==> src/rtl/dds_pkg.sv <==
// Shared widths, constants and quarter-wave sine table for the DDS sine source.
package dds_pkg;

    localparam int IDX_W     = 6;
    localparam int QUAD_W    = 2;
    localparam int OUT_W     = 8;
    localparam int LUT_DEPTH = 64;

    localparam logic [OUT_W-1:0] MID  = 8'd128;
    localparam logic [IDX_W-1:0] PEAK = 6'd63;

    // round(63*sin(pi/2*k/64)), k = 0..63
    localparam logic [IDX_W-1:0] SINE_LUT [LUT_DEPTH] = '{
        6'd0,  6'd2,  6'd3,  6'd5,  6'd6,  6'd8,  6'd9,  6'd11,
        6'd12, 6'd14, 6'd15, 6'd17, 6'd18, 6'd20, 6'd21, 6'd23,
        6'd24, 6'd26, 6'd27, 6'd28, 6'd30, 6'd31, 6'd32, 6'd34,
        6'd35, 6'd36, 6'd38, 6'd39, 6'd40, 6'd41, 6'd42, 6'd43,
        6'd45, 6'd46, 6'd47, 6'd48, 6'd49, 6'd50, 6'd51, 6'd52,
        6'd52, 6'd53, 6'd54, 6'd55, 6'd56, 6'd56, 6'd57, 6'd58,
        6'd58, 6'd59, 6'd59, 6'd60, 6'd60, 6'd61, 6'd61, 6'd61,
        6'd62, 6'd62, 6'd62, 6'd63, 6'd63, 6'd63, 6'd63, 6'd63
    };

endpackage

==> src/rtl/counter_6bit.sv <==
// Free-running 6-bit up-counter with a carry flag raised on the terminal count.
module counter_6bit
    import dds_pkg::*;
(
    input  logic             clk,
    input  logic             rst,
    output logic [IDX_W-1:0] par_out,
    output logic             wrap
);

    logic [IDX_W-1:0] count_reg;

    always_ff @(posedge clk) begin
        if (rst) begin
            count_reg <= '0;
        end else begin
            count_reg <= count_reg + 1'b1;
        end
    end

    assign par_out = count_reg;
    // High while the count is 63, so the next edge is the 63->0 wrap.
    assign wrap    = &count_reg;

endmodule

==> src/rtl/mux_2to1_6bit.sv <==
// 6-bit 2:1 multiplexer; SM=1 selects b.
module mux_2to1_6bit
    import dds_pkg::*;
(
    input  logic             SM,
    input  logic [IDX_W-1:0] a,
    input  logic [IDX_W-1:0] b,
    output logic [IDX_W-1:0] out
);

    genvar gi;
    generate
        for (gi = 0; gi < IDX_W; gi++) begin : g_bit
            assign out[gi] = SM ? b[gi] : a[gi];
        end
    endgenerate

endmodule

==> src/rtl/mux_2to1_8bit.sv <==
// 8-bit 2:1 multiplexer; SM=1 selects b.
module mux_2to1_8bit
    import dds_pkg::*;
(
    input  logic             SM,
    input  logic [OUT_W-1:0] a,
    input  logic [OUT_W-1:0] b,
    output logic [OUT_W-1:0] out
);

    genvar gi;
    generate
        for (gi = 0; gi < OUT_W; gi++) begin : g_bit
            assign out[gi] = SM ? b[gi] : a[gi];
        end
    endgenerate

endmodule

==> src/rtl/dds_sine_gen.sv <==
// DDS sine source: 8-bit phase drives a folded quarter-wave ROM, offset-binary output.
module dds_sine_gen
    import dds_pkg::*;
(
    input  logic             clk,
    input  logic             rst,
    output logic [OUT_W-1:0] Magnitude
);

    logic [IDX_W-1:0]  idx;
    logic              idx_wrap;
    logic [QUAD_W-1:0] quad_reg;
    logic [IDX_W-1:0]  idx_neg;
    logic [IDX_W-1:0]  rom_addr;
    logic              idx_zero;
    logic              peak_fix;
    logic [IDX_W-1:0]  rom_val;
    logic [OUT_W-1:0]  twice_val;
    logic [OUT_W-1:0]  pos_sample;
    logic [OUT_W-1:0]  neg_sample;
    logic [OUT_W-1:0]  magnitude_next;
    logic [OUT_W-1:0]  magnitude_reg;

    counter_6bit u_idx (
        .clk     (clk),
        .rst     (rst),
        .par_out (idx),
        .wrap    (idx_wrap)
    );

    always_ff @(posedge clk) begin
        if (rst) begin
            quad_reg <= '0;
        end else if (idx_wrap) begin
            quad_reg <= quad_reg + 1'b1;
        end
    end

    // Odd quadrants read the table backwards: address (64 - idx) mod 64.
    assign idx_neg = ~idx + 1'b1;

    mux_2to1_6bit u_addr_mux (
        .SM  (quad_reg[0]),
        .a   (idx),
        .b   (idx_neg),
        .out (rom_addr)
    );

    // Backward read at idx=0 would need lut[64]; substitute the peak instead.
    assign idx_zero = ~|idx;
    assign peak_fix = idx_zero & quad_reg[0];
    assign rom_val  = peak_fix ? PEAK : SINE_LUT[rom_addr];

    assign twice_val  = {1'b0, rom_val, 1'b0};
    assign pos_sample = MID + twice_val;
    assign neg_sample = MID - twice_val;

    mux_2to1_8bit u_sign_mux (
        .SM  (quad_reg[1]),
        .a   (pos_sample),
        .b   (neg_sample),
        .out (magnitude_next)
    );

    always_ff @(posedge clk) begin
        if (rst) begin
            magnitude_reg <= MID;
        end else begin
            magnitude_reg <= magnitude_next;
        end
    end

    assign Magnitude = magnitude_reg;

endmodule

==> config.mk <==
export PLATFORM = asap7
export DESIGN_NAME = dds_sine_gen
export DESIGN_NICKNAME = d
export VERILOG_FILES = /design/src/rtl/dds_pkg.sv /design/src/rtl/counter_6bit.sv /design/src/rtl/mux_2to1_6bit.sv /design/src/rtl/mux_2to1_8bit.sv /design/src/rtl/dds_sine_gen.sv
export SDC_FILE = /design/constraint.sdc
export NUM_CORES = 1
export LEC_CHECK = 0
export ABC_AREA = 1
export BUFFER_PORTS_ARGS = -buffer_cell BUFx2_ASAP7_75t_R
export CAP_MARGIN = 0
export CORE_ASPECT_RATIO = 2
export CORE_MARGIN = 1.5
export CORE_UTILIZATION = 50
export CORNER = TC
export DETAILED_ROUTE_END_ITERATION = 8
export PLACE_DENSITY = 0.69
export REMOVE_ABC_BUFFERS = 1
export SLEW_MARGIN = 10
export SYNTH_ARGS = -nofsm -noshare
export SYNTH_HDL_FRONTEND = slang
export SYNTH_HIERARCHICAL = 1
export SYNTH_MINIMUM_KEEP_SIZE = 0
export SYNTH_SLANG_ARGS = --single-unit
==> constraint.sdc <==
# times in ps, capacitances in fF
create_clock -name clk -period 480 [get_ports clk]
set_input_delay 120 -clock clk [delete_from_list [all_inputs] [get_ports clk]]
set_output_delay 120 -clock clk [all_outputs]
set_load 5 [all_outputs]
# After elaboration in Yosys (flattened, before gate mapping)
# Memories as Yosys holds them, arrays and structs flattened.
# Cells that the tools add are included.
# totals
wordCells	33
memories	1
in_bits	2
romBits	384
reg_bits	16
# mem_list
memory	words	width	read_ports	rd_ports_with_merged_regs	write_ports	line_no	rtl
(no name shown)	64	6	1	0	0	dds_sine_gen.sv:52	assign rom_val = peak_fix ? PEAK : SINE_LUT[rom_addr];
# classes
bitwise_logic	3
muxes	17
add_sub_neg	5
magnitude_cmp	1
reduce_logical	3
# ops
cell	count
$mux 6	3
$mux 1	14
$add 6x1->6 const B	2
$add 8x7->8 const A	1
$sub 8x7->8 const A	1
$ge 7x7->1 const B	1
$not 6->7	1
$not 6->6	1
$reduce_and 6->1	1
$reduce_or 6->1	1
$add 2x1->2 const B	1
$and 1x1->1	1
$logic_not 1->1	1

# Depth between registers and ports, before layout
# Gate-level depths: netlist of run 1.
# depth
word_depth	10
depth_mapped	20
mapped_depth_nobuf	19

# Cells and area by module
# Netlist of run 1, hierarchy kept.
# by_module_without_submodules
mod	area_each_um2	n_inst	cells_each
dds_sine_gen	19.100	1	172
counter_6bit	4.228	1	30
mux_2to1_8bit	3.732	1	26
mux_2to1_6bit	2.756	1	20

# Least setup slack after synthesis of run 1
# OpenSTA, ideal clock, no wires.
# synth_timing
kind	register to register
startpoint	register u_idx.count_reg[3] (netlist: u_idx/par_out[3])
endpoint	register magnitude_reg[4] (netlist: Magnitude[4])
required_time_ps	461.4
arrival_time_ps	440.0
slack_ps	21.4
n_path_buf	1
path_stages_with_launch	21
cell_sequence	DFFHQNx1 INVx1 NOR2x1 NAND2x2 NOR2x1 XOR2x2 NAND2x1 NAND2x2 BUFx3 INVx1 AOI21x1 OAI21x1 OAI21x1 INVx2 NAND2x2 NOR2x2 AND2x2 NOR2x2 NAND2x1 NAND2x2 AND2x2
# synth_between
elab_chain_len	10
word_cells_on_any_way	16
# synth_rtl
element	line_no	rtl
from (decl)	counter_6bit.sv:11	logic [IDX_W-1:0] count_reg;
from (signal assigned)	counter_6bit.sv:17	count_reg <= count_reg + 1'b1;
$not 6->6	dds_sine_gen.sv:40	assign idx_neg = ~idx + 1'b1;
$add 6x1->6	dds_sine_gen.sv:40	
named net idx_neg[5]	dds_sine_gen.sv:13	logic [IDX_W-1:0] idx_neg;
$mux 1	mux_2to1_6bit.sv:14	assign out[gi] = SM ? b[gi] : a[gi];
named net rom_addr[5]	dds_sine_gen.sv:14	logic [IDX_W-1:0] rom_addr;
$not 6->7 (implied by the code)	dds_sine_gen.sv:52	
$mem_v2 64x6	n/a	
$mux 6 (implied by the code) (2 in series)	dds_sine_gen.sv:52	
$mux 6	dds_sine_gen.sv:52	
$sub 8x7->8	dds_sine_gen.sv:56	assign neg_sample = MID - twice_val;
named net neg_sample[4]	dds_sine_gen.sv:20	logic [OUT_W-1:0] neg_sample;
$mux 1	mux_2to1_8bit.sv:14	assign out[gi] = SM ? b[gi] : a[gi];
named net magnitude_next[4]	dds_sine_gen.sv:21	logic [OUT_W-1:0] magnitude_next;
to (signal assigned)	dds_sine_gen.sv:69	magnitude_reg <= magnitude_next;
to (decl)	dds_sine_gen.sv:22	logic [OUT_W-1:0] magnitude_reg;
# The timed path passes the listed nets, and every way through them passes these cells. The select of a mux whose other input is x is not followed.
# A chain may end at the register's enable or synchronous reset.

# Worst setup path in the final report of run 1
# layout_timing
startpoint	register u_idx.count_reg[2] (netlist: u_idx/par_out[2])
endpoint	register magnitude_reg[4] (netlist: Magnitude[4])
# layout_between
elab_chain_len	10
word_cells_on_any_way	17
# layout_rtl
element	line_no	rtl
$not 6->6	dds_sine_gen.sv:40	
$add 6x1->6	dds_sine_gen.sv:40	
named net idx_neg[3]	dds_sine_gen.sv:13	
$mux 1	mux_2to1_6bit.sv:14	
named net rom_addr[3]	dds_sine_gen.sv:14	
$not 6->7 (implied by the code)	dds_sine_gen.sv:52	
$mem_v2 64x6	n/a	
$mux 6 (implied by the code) (2 in series)	dds_sine_gen.sv:52	
$mux 6	dds_sine_gen.sv:52	
$add 8x7->8	dds_sine_gen.sv:55	assign pos_sample = MID + twice_val;
named net pos_sample[4]	dds_sine_gen.sv:19	logic [OUT_W-1:0] pos_sample;
$mux 1	mux_2to1_8bit.sv:14	
named net magnitude_next[4]	dds_sine_gen.sv:21	
# The timed path passes the listed nets, and every way through them passes these cells. The select of a mux whose other input is x is not followed.

==> out/results.ini, run 1 <==
[finish]
fin_area_um2 = 32.5
layout_common_cells = INVx1 (33), NAND2x2 (32), NAND2x1 (31), AOI21x1 (20), NOR2x1 (19)
drive_above_1_share_pct = 42.9
instances_no_fill = 341
final_core_util_pct = 55.8
final_common_cell = INVx1
nFillCells = 337
syn_to_final_growth_pct = 9.05
largest_reg_flops = 8
nets = 264
antenna_cells = 0

[power_and_ir_drop]
switching_share_pct = 35.9
pwr_density_cell_nw_per_um2 = 3630
leakagePower_uw = 0.0307
vdd_ir_drop_max_uv = 2890
combPwrFrac_pct = 41.1
power_frac_seq_pct = 35.5
power.internal_uw = 75.5
switching_power_uw = 42.3
clkPwrFrac_pct = 23.5

[clock_network]
clockRootBuffer = BUFx4
clock_path_buffers = 2
clk_pin_slew_ps = 20
ctsHoldBuffers = 0
htree_levels = 1
clock_sinks = 16
cts_tree = done
clock_latency_ps = 50
cts_buffers = 3

[logic_synthesis]
ys_ff_latch = 16
ys_warn_count = 35
seq_area_frac_synth_pct = 15.6
syn-instance-count = 248
yosysUniqueCellTypes = 31
syn_area_per_cell_um2 = 0.120
synthFlopType = DFFHQNx1
async_reset_ff_share_pct = 0
synth_area_um2 = 29.8

[timing]
finalWorstSetupSlack_ps = 23.4
skew_ps = 2.34
finalMaxSlewViolations = 0
tightest_slew_ps = 187
slew_headroom_pct = 41.6
tns_ps = 0
setup-violations-final = 0
grt_setup_unrepaired = false
hold_violations = 0
fin_crit_sh_pct = 95.1
period_needed_ps = 457
fmax_mhz = 2190

[floorplan]
row_count = 40
fp.dieW_um = 8.46
die-area_um2 = 118
ios = 10
start_util_pct = 51.1
core-area_um2 = 58.3
die_height_um = 13.9

[worst_setup_path]
end_kind = register
arrival_ps = 496
reg2regPathDepth = 18
r2r_slack_ps = 23
required_ps = 519
start_kind = register
max_stage_delay_ps = 66
path_cells = INVx2 > INVx1 > NAND2x1 > XOR2x2 > NAND2x1 > NAND2x2 > BUFx3 > NAND2x1 > OA21x2 > NAND2x1 > AOI21x1 > NAND2x2 > NOR2x2 > AND2x2 > NOR2x2 > NAND2x1 > NAND2x2 > AND2x2
reg2reg_to = Magnitude[4]$_SDFF_PP0_
rr_startpoint = u_idx/par_out[2]$_SDFF_PP0_
slowest_stage = DFFHQNx1
path_common_cell = NAND2x1
criticalPathCategory = register to register
path_max_fanout = 6

[detailed_routing]
wl_m3_um = 265
vias_per_cell = 5.20
drt_iter0_markers = 10
ant_nets = 0
wl_m2_um = 134
drc_errors = 0
drt-total-wl_um = 419
drt_pass1_iterations = 2
wl_m4_um = 14
avgRoutedWirePerCell_um = 1.23
vias = 1772

[place]
place_inst = 336
dp_hpwl_um = 379
pre_cts_slack_ps = 7.60
gp_congestion = 0.530
io_buffers = 9
placed_area_um2 = 32.0

[grt]
grt_max_degree = 13
gr-usage-all-layers_pct = 4.78
grt_overflow = 0
grt_pass1_vias = 1838
grt_pass1_wl_um = 755

[min_path]
hold_path_class = register to register
hold_end = u_idx/par_out[3]$_SDFF_PP0_
hold_path_depth = 2
hp-start = u_idx/par_out[3]$_SDFF_PP0_

[outcome]
status = finished clean

[run]
drv_cap = 0

[area by class of cell]
class	instances	area (um^2)	share of cell area (%)
well taps	80	2.33	7.17
inverters	45	2.81	8.65
repair buffers	16	1.27	3.90
multi-input cells	177	20.9	64.2
flip-flops and latches	16	4.67	14.3
tie cells	3	0.131	0.404
clock buffers	4	0.423	1.30
[per-stage QoR]
step | power, uW | hold slack [ps]
3_5_place_dp | 91.8 | 68.8
4_1_cts | 119 | 69.3
2_1_floorplan | 87.1 | 59.3
6_report | 118 | 68.6
3_3_place_gp | 91.4 | 68.9
5_1_grt | 122 | 71.6
[cell families (layout without fill, tap and decap cells)]
| logic type | Yosys count | in the layout | share of synthesized area, % |
|---|---|---|---|
| xor gates and xnor gates | 10 | 10 | 5.48 |
| buffers and inverters | 53 | 65 | 14.0 |
| other | 2 | 3 | 0.293 |
| DFF | 16 | 16 | 15.6 |
| and+or+nand+nor | 116 | 116 | 45.5 |
| AOI/OAI and AO/OA | 51 | 51 | 19.1 |
[Yosys cell counts (2+ instances only)]
cell type	n	share of area, %
NOR2x1	19	5.6
AOI21x1	20	7.8
BUFx6f	3	1.5
INVx2	5	0.98
BUFx12f	3	2.6
OR2x2	2	0.59
NAND2x2	32	16
NOR2x2	11	5.4
XOR2x1	2	1.2
OAI21x1	18	7.0
AND2x2	12	3.5
OA21x2	8	2.7
AND3x2	2	0.68
INVx3	3	0.73
NAND2x1	31	9.1
XOR2x2	8	4.3
INVx1	34	5.0
NAND3x2	3	2.9
DFFHQNx1	16	16
AO21x1	5	1.5
[metal layers]
| metal | part of all wire, % | vias to the layer above | track usage (%) |
|---|---|---|---|
| M1 | - | 762 | - |
| M2 | 32 | 961 | 8.81 |
| M3 | 63 | 40 | 12.1 |
| M4 | 3.3 | 9 | 1.04 |
| M5 | 0.95 | 0 | 0.511 |
| M6 | 0 | 0 | 0 |
| M7 | 0 | - | 0 |
[power by group through the flow]
stage                     clock network, uW  registers, uW  logic (uW)
after floorplan                           0           43.4        43.6
final                                  27.7           41.8        48.4
after CTS                              28.6           41.9        48.4
after global routing                   29.8           41.8        50.9
after detailed placement                  0           43.5        48.3
after global placement                    0           43.5        48.0
[how the worst max path moves through the flow]
stage                                startpoint                      end  slack, ps  cells after the start
floorplan           u_idx/par_out[3]$_SDFF_PP0_  Magnitude[4]$_SDFF_PP0_         14                     19
global placement    u_idx/par_out[1]$_SDFF_PP0_  Magnitude[4]$_SDFF_PP0_         18                     19
detailed placement  u_idx/par_out[1]$_SDFF_PP0_  Magnitude[4]$_SDFF_PP0_          8                     19
CTS                 u_idx/par_out[1]$_SDFF_PP0_  Magnitude[4]$_SDFF_PP0_          9                     19
global route        u_idx/par_out[2]$_SDFF_PP0_  Magnitude[4]$_SDFF_PP0_          6                     18
finish              u_idx/par_out[2]$_SDFF_PP0_  Magnitude[4]$_SDFF_PP0_         23                     18
[worst max-delay path, delay by kind of cell, from the launching register on]
family                 cells  cell delay (ps)
buffers and inverters      3               76
AND/OR/NAND/NOR           12              213
AO/OA/AOI/OAI              2               51
flip-flops                 1               66
XOR/XNOR                   1               34
[timing repair]
item,in CTS,in global routing
endpoints found under the hold margin,0,0
resized for setup,0,1
endpoints found under the setup margin,0,3
setup buffers,0,1
Note: power is estimated with default switching activity, not from simulation.
==> run 2: changes to the inputs <==
--- a/config.mk
+++ b/config.mk
@@ -6,16 +6,14 @@
 export NUM_CORES = 1
 export LEC_CHECK = 0
 export ABC_AREA = 1
-export BUFFER_PORTS_ARGS = -buffer_cell BUFx2_ASAP7_75t_R
+export BUFFER_PORTS_ARGS = -buffer_cell BUFx4_ASAP7_75t_R
 export CAP_MARGIN = 0
 export CORE_ASPECT_RATIO = 2
-export CORE_MARGIN = 1.5
 export CORE_UTILIZATION = 50
 export CORNER = TC
 export DETAILED_ROUTE_END_ITERATION = 8
 export PLACE_DENSITY = 0.69
 export REMOVE_ABC_BUFFERS = 1
-export SLEW_MARGIN = 10
 export SYNTH_ARGS = -nofsm -noshare
 export SYNTH_HDL_FRONTEND = slang
 export SYNTH_HIERARCHICAL = 1
==> run 2 against run 1 <==
Fmax is 0.99% lower. Via count is 3.5% lower. Final area is 0.40% higher. Flip-flop and latch count stayed put. Global-route usage is 0.57 points higher. Die area is 18% lower. Routed wire length is 8.1% lower. Clock-buffer cell count is 1 lower. Sequential share of layout area is 0.058 points lower. Critical path type unchanged. Highest routed layer unchanged.
==> out/results.ini, run 2 (synthesis results as in run 1) <==
[finish]
final_core_util_pct = 56.0  ; was 55.8%
syn_to_final_growth_pct = 9.49  ; was 9.05%
regArea_um2 = 4.67  ; unchanged
nFillCells = 356  ; was 337
final_common_cell = INVx1  ; unchanged
drive_above_1_share_pct = 42.3  ; was 42.9%
multi_input_area_um2 = 20.9  ; unchanged
largest_reg_flops = 8  ; unchanged
layout_common_cells = INVx1 (34), NAND2x2 (32), NAND2x1 (31), AOI21x1 (20), NOR2x1 (19)  ; was INVx1 (33), NAND2x2 (32), NAND2x1 (31), AOI21x1 (20), NOR2x1 (19)
antenna_cells = 0  ; unchanged
nets = 264  ; unchanged

[grt]
grt_pass1_vias = 1756  ; was 1,838
grt_overflow = 0  ; unchanged
m3_usage_pct = 13.5  ; was 12.1%
top_usage_layer = M3  ; unchanged
grt_pass1_wl_um = 704  ; was 755 um
grt_util_m2_pct = 9.98  ; was 8.81%
grtUsagem4_pct = 1.09  ; was 1.04%
gr-usage-all-layers_pct = 5.35  ; was 4.78%
grt_max_degree = 13  ; unchanged

[floorplan]
start_util_pct = 51.1  ; unchanged
row_count = 40  ; unchanged
die-area_um2 = 96.4  ; was 118 um^2
fp.dieW_um = 7.46  ; was 8.46 um
die_height_um = 12.9  ; was 13.9 um
ios = 10  ; unchanged
core-area_um2 = 58.3  ; unchanged

[worst_setup_path]
start_kind = register  ; unchanged
path_max_fanout = 6  ; unchanged
setup.worst_path.start = u_idx/par_out[2]$_SDFF_PP0_  ; unchanged
end_kind = register  ; unchanged
required_ps = 518  ; was 519 ps
criticalPathCategory = register to register  ; unchanged
arrival_ps = 499  ; was 496 ps
rr_startpoint = u_idx/par_out[2]$_SDFF_PP0_  ; unchanged

[timing]
tightest_slew_ps = 184  ; was 187 ps
tns_ps = 0  ; unchanged
period_needed_ps = 461  ; was 457 ps
skew_ps = 2.19  ; was 2.34 ps
hold_violations = 0  ; unchanged
setup-violations-final = 0  ; unchanged
grt_setup_unrepaired = false  ; unchanged
fin_crit_sh_pct = 96.1  ; was 95.1%
fmax_mhz = 2170  ; was 2190 MHz
slew_headroom_pct = 42.4  ; was 41.6%
finalMaxSlewViolations = 0  ; unchanged
finalWorstSetupSlack_ps = 18.8  ; was 23.4 ps

[detailed_routing]
vias = 1710  ; was 1,772
drt_pass1_iterations = 2  ; unchanged
vias_per_cell = 5.03  ; was 5.20
drt-total-wl_um = 385  ; was 419 um
avgRoutedWirePerCell_um = 1.13  ; was 1.23 um
drc_errors = 0  ; unchanged
drt_iter0_markers = 28  ; was 10
ant_nets = 0  ; unchanged

[clock_network]
clock_latency_ps = 50  ; about the same
cts_buffers = 3  ; unchanged
clk_pin_slew_ps = 19  ; was 20 ps
cts_tree = done  ; unchanged
clock_path_buffers = 2  ; unchanged
htree_levels = 1  ; unchanged
clockRootBuffer = BUFx4  ; unchanged
cts_setup_buffers = 0  ; unchanged
ctsResizeCount = 0  ; unchanged
ctsHoldBuffers = 0  ; unchanged
clock_sinks = 16  ; unchanged

[power_and_ir_drop]
p_total_uw = 113  ; was 118 uW
vdd_ir_drop_max_uv = 3350  ; was 2890 uV
power.internal_uw = 72.4  ; was 75.5 uW
switching_share_pct = 36.1  ; was 35.9%
clkPwrFrac_pct = 20.0  ; was 23.5%
switching_power_uw = 40.9  ; was 42.3 uW
power_frac_seq_pct = 37.1  ; was 35.5%
combPwrFrac_pct = 43.0  ; was 41.1%
pwr_density_cell_nw_per_um2 = 3470  ; was 3630 nW/um^2
leakagePower_uw = 0.0312  ; was 0.0307 uW

[place]
gp_congestion = 0.506  ; was 0.530
dp_hpwl_um = 344  ; was 379 um
pre_cts_slack_ps = 14.7  ; was 7.60 ps
io_buffers = 9  ; unchanged

[run]
drv_cap = 0  ; unchanged

[outcome]
status = finished clean  ; unchanged

[min_path]
hold_path_class = register to register  ; unchanged
hp-start = u_idx/par_out[3]$_SDFF_PP0_  ; unchanged

run 2: final timing paths:
kind,endpoint,slack [ps],depth (start not counted)
setup / recovery,Magnitude[4]$_SDFF_PP0_,19,19
setup reg to reg,Magnitude[4]$_SDFF_PP0_,19,19
hold / removal,u_idx/par_out[3]$_SDFF_PP0_,69,2
hold reg to reg,u_idx/par_out[3]$_SDFF_PP0_,69,2
run 2: critical path, cell delays in order (launching register included):
cell      delay, ps
DFFHQNx1         65
INVx2            26
NOR2x1           22
NAND2x2          16
NOR2x1           16
XOR2x2           36
NAND2x1          12
NAND2x2          26
INVx1            34
AOI21x1          24
OAI21x1          16
OAI21x1          16
INVx2            13
NAND2x2          23
NOR2x2           15
AND2x2           25
NOR2x2           10
NAND2x1          12
NAND2x2          18
AND2x2           20
run 2: per-layer routing:
metal	vias to the layer above	wire length [um]
M7	-	0
M5	0	4
M2	905	132
M1	762	-
M3	33	235
M4	10	12
M6	0	0
run 2: area by class of cell:
class	count	area share [%]
Clock buffer	3	0.938
Multi-Input combinational cell	177	64.0
Inverter	45	8.58
Tap cell	80	7.15
Sequential cell	16	14.3
Tie cell	3	0.402
Timing Repair Buffer	16	4.69
run 2: power groups by stage:
stage          Clock, uW  Combinational, uW  Sequential, uW
3_5_place_dp           0               49.0            43.5
5_1_grt             24.3               51.0            42.0
3_3_place_gp           0               48.9            43.5
6_report            22.7               48.7            42.0
4_1_cts             23.0               49.1            42.0
2_1_floorplan          0               43.6            43.4
run 2: stage by stage:
stage | area, um^2 | instances | hold WS (ps)
after floorplan | 28.5 | 241 | 59.3
after global placement | 32.3 | 337 | 68.7
after detailed placement | 32.3 | 337 | 68.8
after CTS | 32.6 | 340 | 69.4
after global routing | 32.6 | 340 | 72.5
final | 32.6 | 340 | 68.9
==> run 3: changes to the inputs <==
--- a/config.mk
+++ b/config.mk
@@ -11,6 +11,7 @@
 export CORE_ASPECT_RATIO = 2
 export CORE_UTILIZATION = 50
 export CORNER = TC
+export CTS_BUF_LIST = BUFx2_ASAP7_75t_R
 export DETAILED_ROUTE_END_ITERATION = 8
 export PLACE_DENSITY = 0.69
 export REMOVE_ABC_BUFFERS = 1
==> run 3 against run 2 <==
Setup slack improved by 3.0 ps. Non-clock buffer count unchanged. Register-to-register slack improved by 3 ps. Global-route usage about the same. Hold slack got worse by 0.64 ps. Sequential power about the same. Fmax increased by 0.64%. Power decreased by 4.5%. Die area unchanged. Final cell count unchanged. Clock skew increased by 1.0 ps. Critical endpoint unchanged. Largest power group unchanged.
==> out/results.ini, run 3 (synthesis results as in run 1) <==
[outcome]
status = finished clean  ; unchanged

[detailed_routing]
drt-total-wl_um = 382  ; was 385 um
drc_errors = 0  ; unchanged
avgRoutedWirePerCell_um = 1.12  ; was 1.13 um
ant_nets = 0  ; unchanged
vias_per_cell = 5.00  ; was 5.03
drt_iter0_markers = 21  ; was 28
vias = 1700  ; was 1,710
drt_pass1_iterations = 2  ; unchanged

[place]
gp_congestion = 0.506  ; unchanged
placed_area_um2 = 32.3  ; unchanged
dp_hpwl_um = 344  ; unchanged
io_buffers = 9  ; unchanged

[clock_network]
ctsHoldBuffers = 0  ; unchanged
cts_setup_buffers = 0  ; unchanged
ctsResizeCount = 0  ; unchanged
clock_sinks = 16  ; unchanged
cts_tree = done  ; unchanged
clock_latency_ps = 43  ; was 50 ps
clock_path_buffers = 2  ; unchanged
clk_pin_slew_ps = 27  ; was 19 ps
htree_levels = 1  ; unchanged
clockRootBuffer = BUFx2  ; was BUFx4
cts_buffers = 3  ; unchanged

[power_and_ir_drop]
leakagePower_uw = 0.0311  ; was 0.0312 uW
pwr_density_cell_nw_per_um2 = 3330  ; was 3470 nW/um^2
vdd_ir_drop_max_uv = 3110  ; was 3350 uV

[grt]
grt_pass1_vias = 1747  ; was 1,756
grt_max_degree = 13  ; unchanged
gr-usage-all-layers_pct = 5.32  ; was 5.35%
grtUsagem4_pct = 1.09  ; unchanged
grt_overflow = 0  ; unchanged
top_usage_layer = M3  ; unchanged
grt_util_m2_pct = 9.98  ; unchanged
grt_pass1_wl_um = 701  ; was 704 um
m3_usage_pct = 13.3  ; was 13.5%

[worst_setup_path]
end_kind = register  ; unchanged
criticalPathCategory = register to register  ; unchanged
critPathCapture = Magnitude[4]$_SDFF_PP0_  ; unchanged
r2r_slack_ps = 22  ; was 19 ps
reg2regPathDepth = 18  ; was 19
path_max_fanout = 7  ; was 6
required_ps = 512  ; was 518 ps
setup.worst_path.start = u_idx/par_out[2]$_SDFF_PP0_  ; unchanged
rr_startpoint = u_idx/par_out[2]$_SDFF_PP0_  ; unchanged
arrival_ps = 490  ; was 499 ps
reg2reg_to = Magnitude[4]$_SDFF_PP0_  ; unchanged
start_kind = register  ; unchanged

[timing]
tns_ps = 0  ; unchanged
fmax_mhz = 2180  ; was 2170 MHz
slew_headroom_pct = 42.5  ; was 42.4%
hold_violations = 0  ; unchanged
fin_crit_sh_pct = 95.5  ; was 96.1%
setup-violations-final = 0  ; unchanged
finalMaxSlewViolations = 0  ; unchanged
skew_ps = 3.24  ; was 2.19 ps
period_needed_ps = 458  ; was 461 ps
tightest_slew_ps = 184  ; about the same
grt_setup_unrepaired = false  ; unchanged

[floorplan]
ios = 10  ; unchanged
fp.dieW_um = 7.46  ; unchanged
core-area_um2 = 58.3  ; unchanged
die-area_um2 = 96.4  ; unchanged
die_height_um = 12.9  ; unchanged
start_util_pct = 51.1  ; unchanged
row_count = 40  ; unchanged

[min_path]
hold_path_class = register to register  ; unchanged

[run]
drv_cap = 0  ; unchanged

[finish]
fin_area_um2 = 32.6  ; about the same
antenna_cells = 0  ; unchanged
drive_above_1_share_pct = 42.7  ; was 42.3%
layout_common_cells = INVx1 (33), NAND2x2 (32), NAND2x1 (31), AOI21x1 (20), NOR2x1 (19)  ; was INVx1 (34), NAND2x2 (32), NAND2x1 (31), AOI21x1 (20), NOR2x1 (19)
largest_reg_flops = 8  ; unchanged
syn_to_final_growth_pct = 9.24  ; was 9.49%
nets = 264  ; unchanged
final_common_cell = INVx1  ; unchanged

run 3: power by group:
group	switching, uW	internal, uW
clock	11.3	6.50
combinational	28.7	20.0
sequential	0.905	40.9
total	40.9	67.4
run 3: final cells by class:
type	instances	area [um^2]
multi-input combinational	177	20.9
timing repair buffer	16	1.53
tie	3	0.131
clock buffer	3	0.219
fill	353	25.7
inverter	45	2.81
tap	80	2.33
sequential	16	4.67
run 3: how the worst min path moves through the flow:
stage	from	end	slack (ps)	cells after the start
2_1_floorplan	u_idx/par_out[3]$_SDFF_PP0_	u_idx/par_out[3]$_SDFF_PP0_	59	1
5_1_grt	u_idx/par_out[3]$_SDFF_PP0_	u_idx/par_out[3]$_SDFF_PP0_	72	2
3_5_place_dp	u_idx/par_out[3]$_SDFF_PP0_	u_idx/par_out[3]$_SDFF_PP0_	69	2
6_report	u_idx/par_out[3]$_SDFF_PP0_	u_idx/par_out[3]$_SDFF_PP0_	68	2
4_1_cts	u_idx/par_out[3]$_SDFF_PP0_	u_idx/par_out[3]$_SDFF_PP0_	69	2
3_3_place_gp	u_idx/par_out[3]$_SDFF_PP0_	u_idx/par_out[3]$_SDFF_PP0_	69	2
run 3: routing by layer:
layer | share of wire, % | up-vias | wire length [um]
M7 | 0 | - | 0
M6 | 0 | 0 | 0
M5 | 1.0 | 0 | 4
M4 | 3.1 | 10 | 12
M3 | 61 | 33 | 233
M2 | 35 | 895 | 132
M1 | - | 762 | -
run 3: worst max-delay path, stage by stage (launching register included):
cell	delay [ps]
DFFHQNx1	68
INVx2	23
INVx1	21
NAND2x1	13
XOR2x2	34
NAND2x1	12
NAND2x2	31
BUFx3	32
NAND2x1	17
OA21x2	28
NAND2x1	12
AOI21x1	22
NAND2x2	26
NOR2x2	17
AND2x2	25
NOR2x2	10
NAND2x1	12
NAND2x2	18
AND2x2	20
run 3: stage by stage:
stage	util, %	total power, uW	hold WS (ps)	worst slack [ps]	instances
global route	55.9	112	71.7	3.73	340
finish	55.9	108	68.2	21.8	340
global placement	55.5	92.4	68.7	22.9	337
CTS	55.8	109	68.6	14.8	340
floorplan	-	87.1	59.3	14.2	241
detailed placement	55.5	92.5	68.8	14.7	337
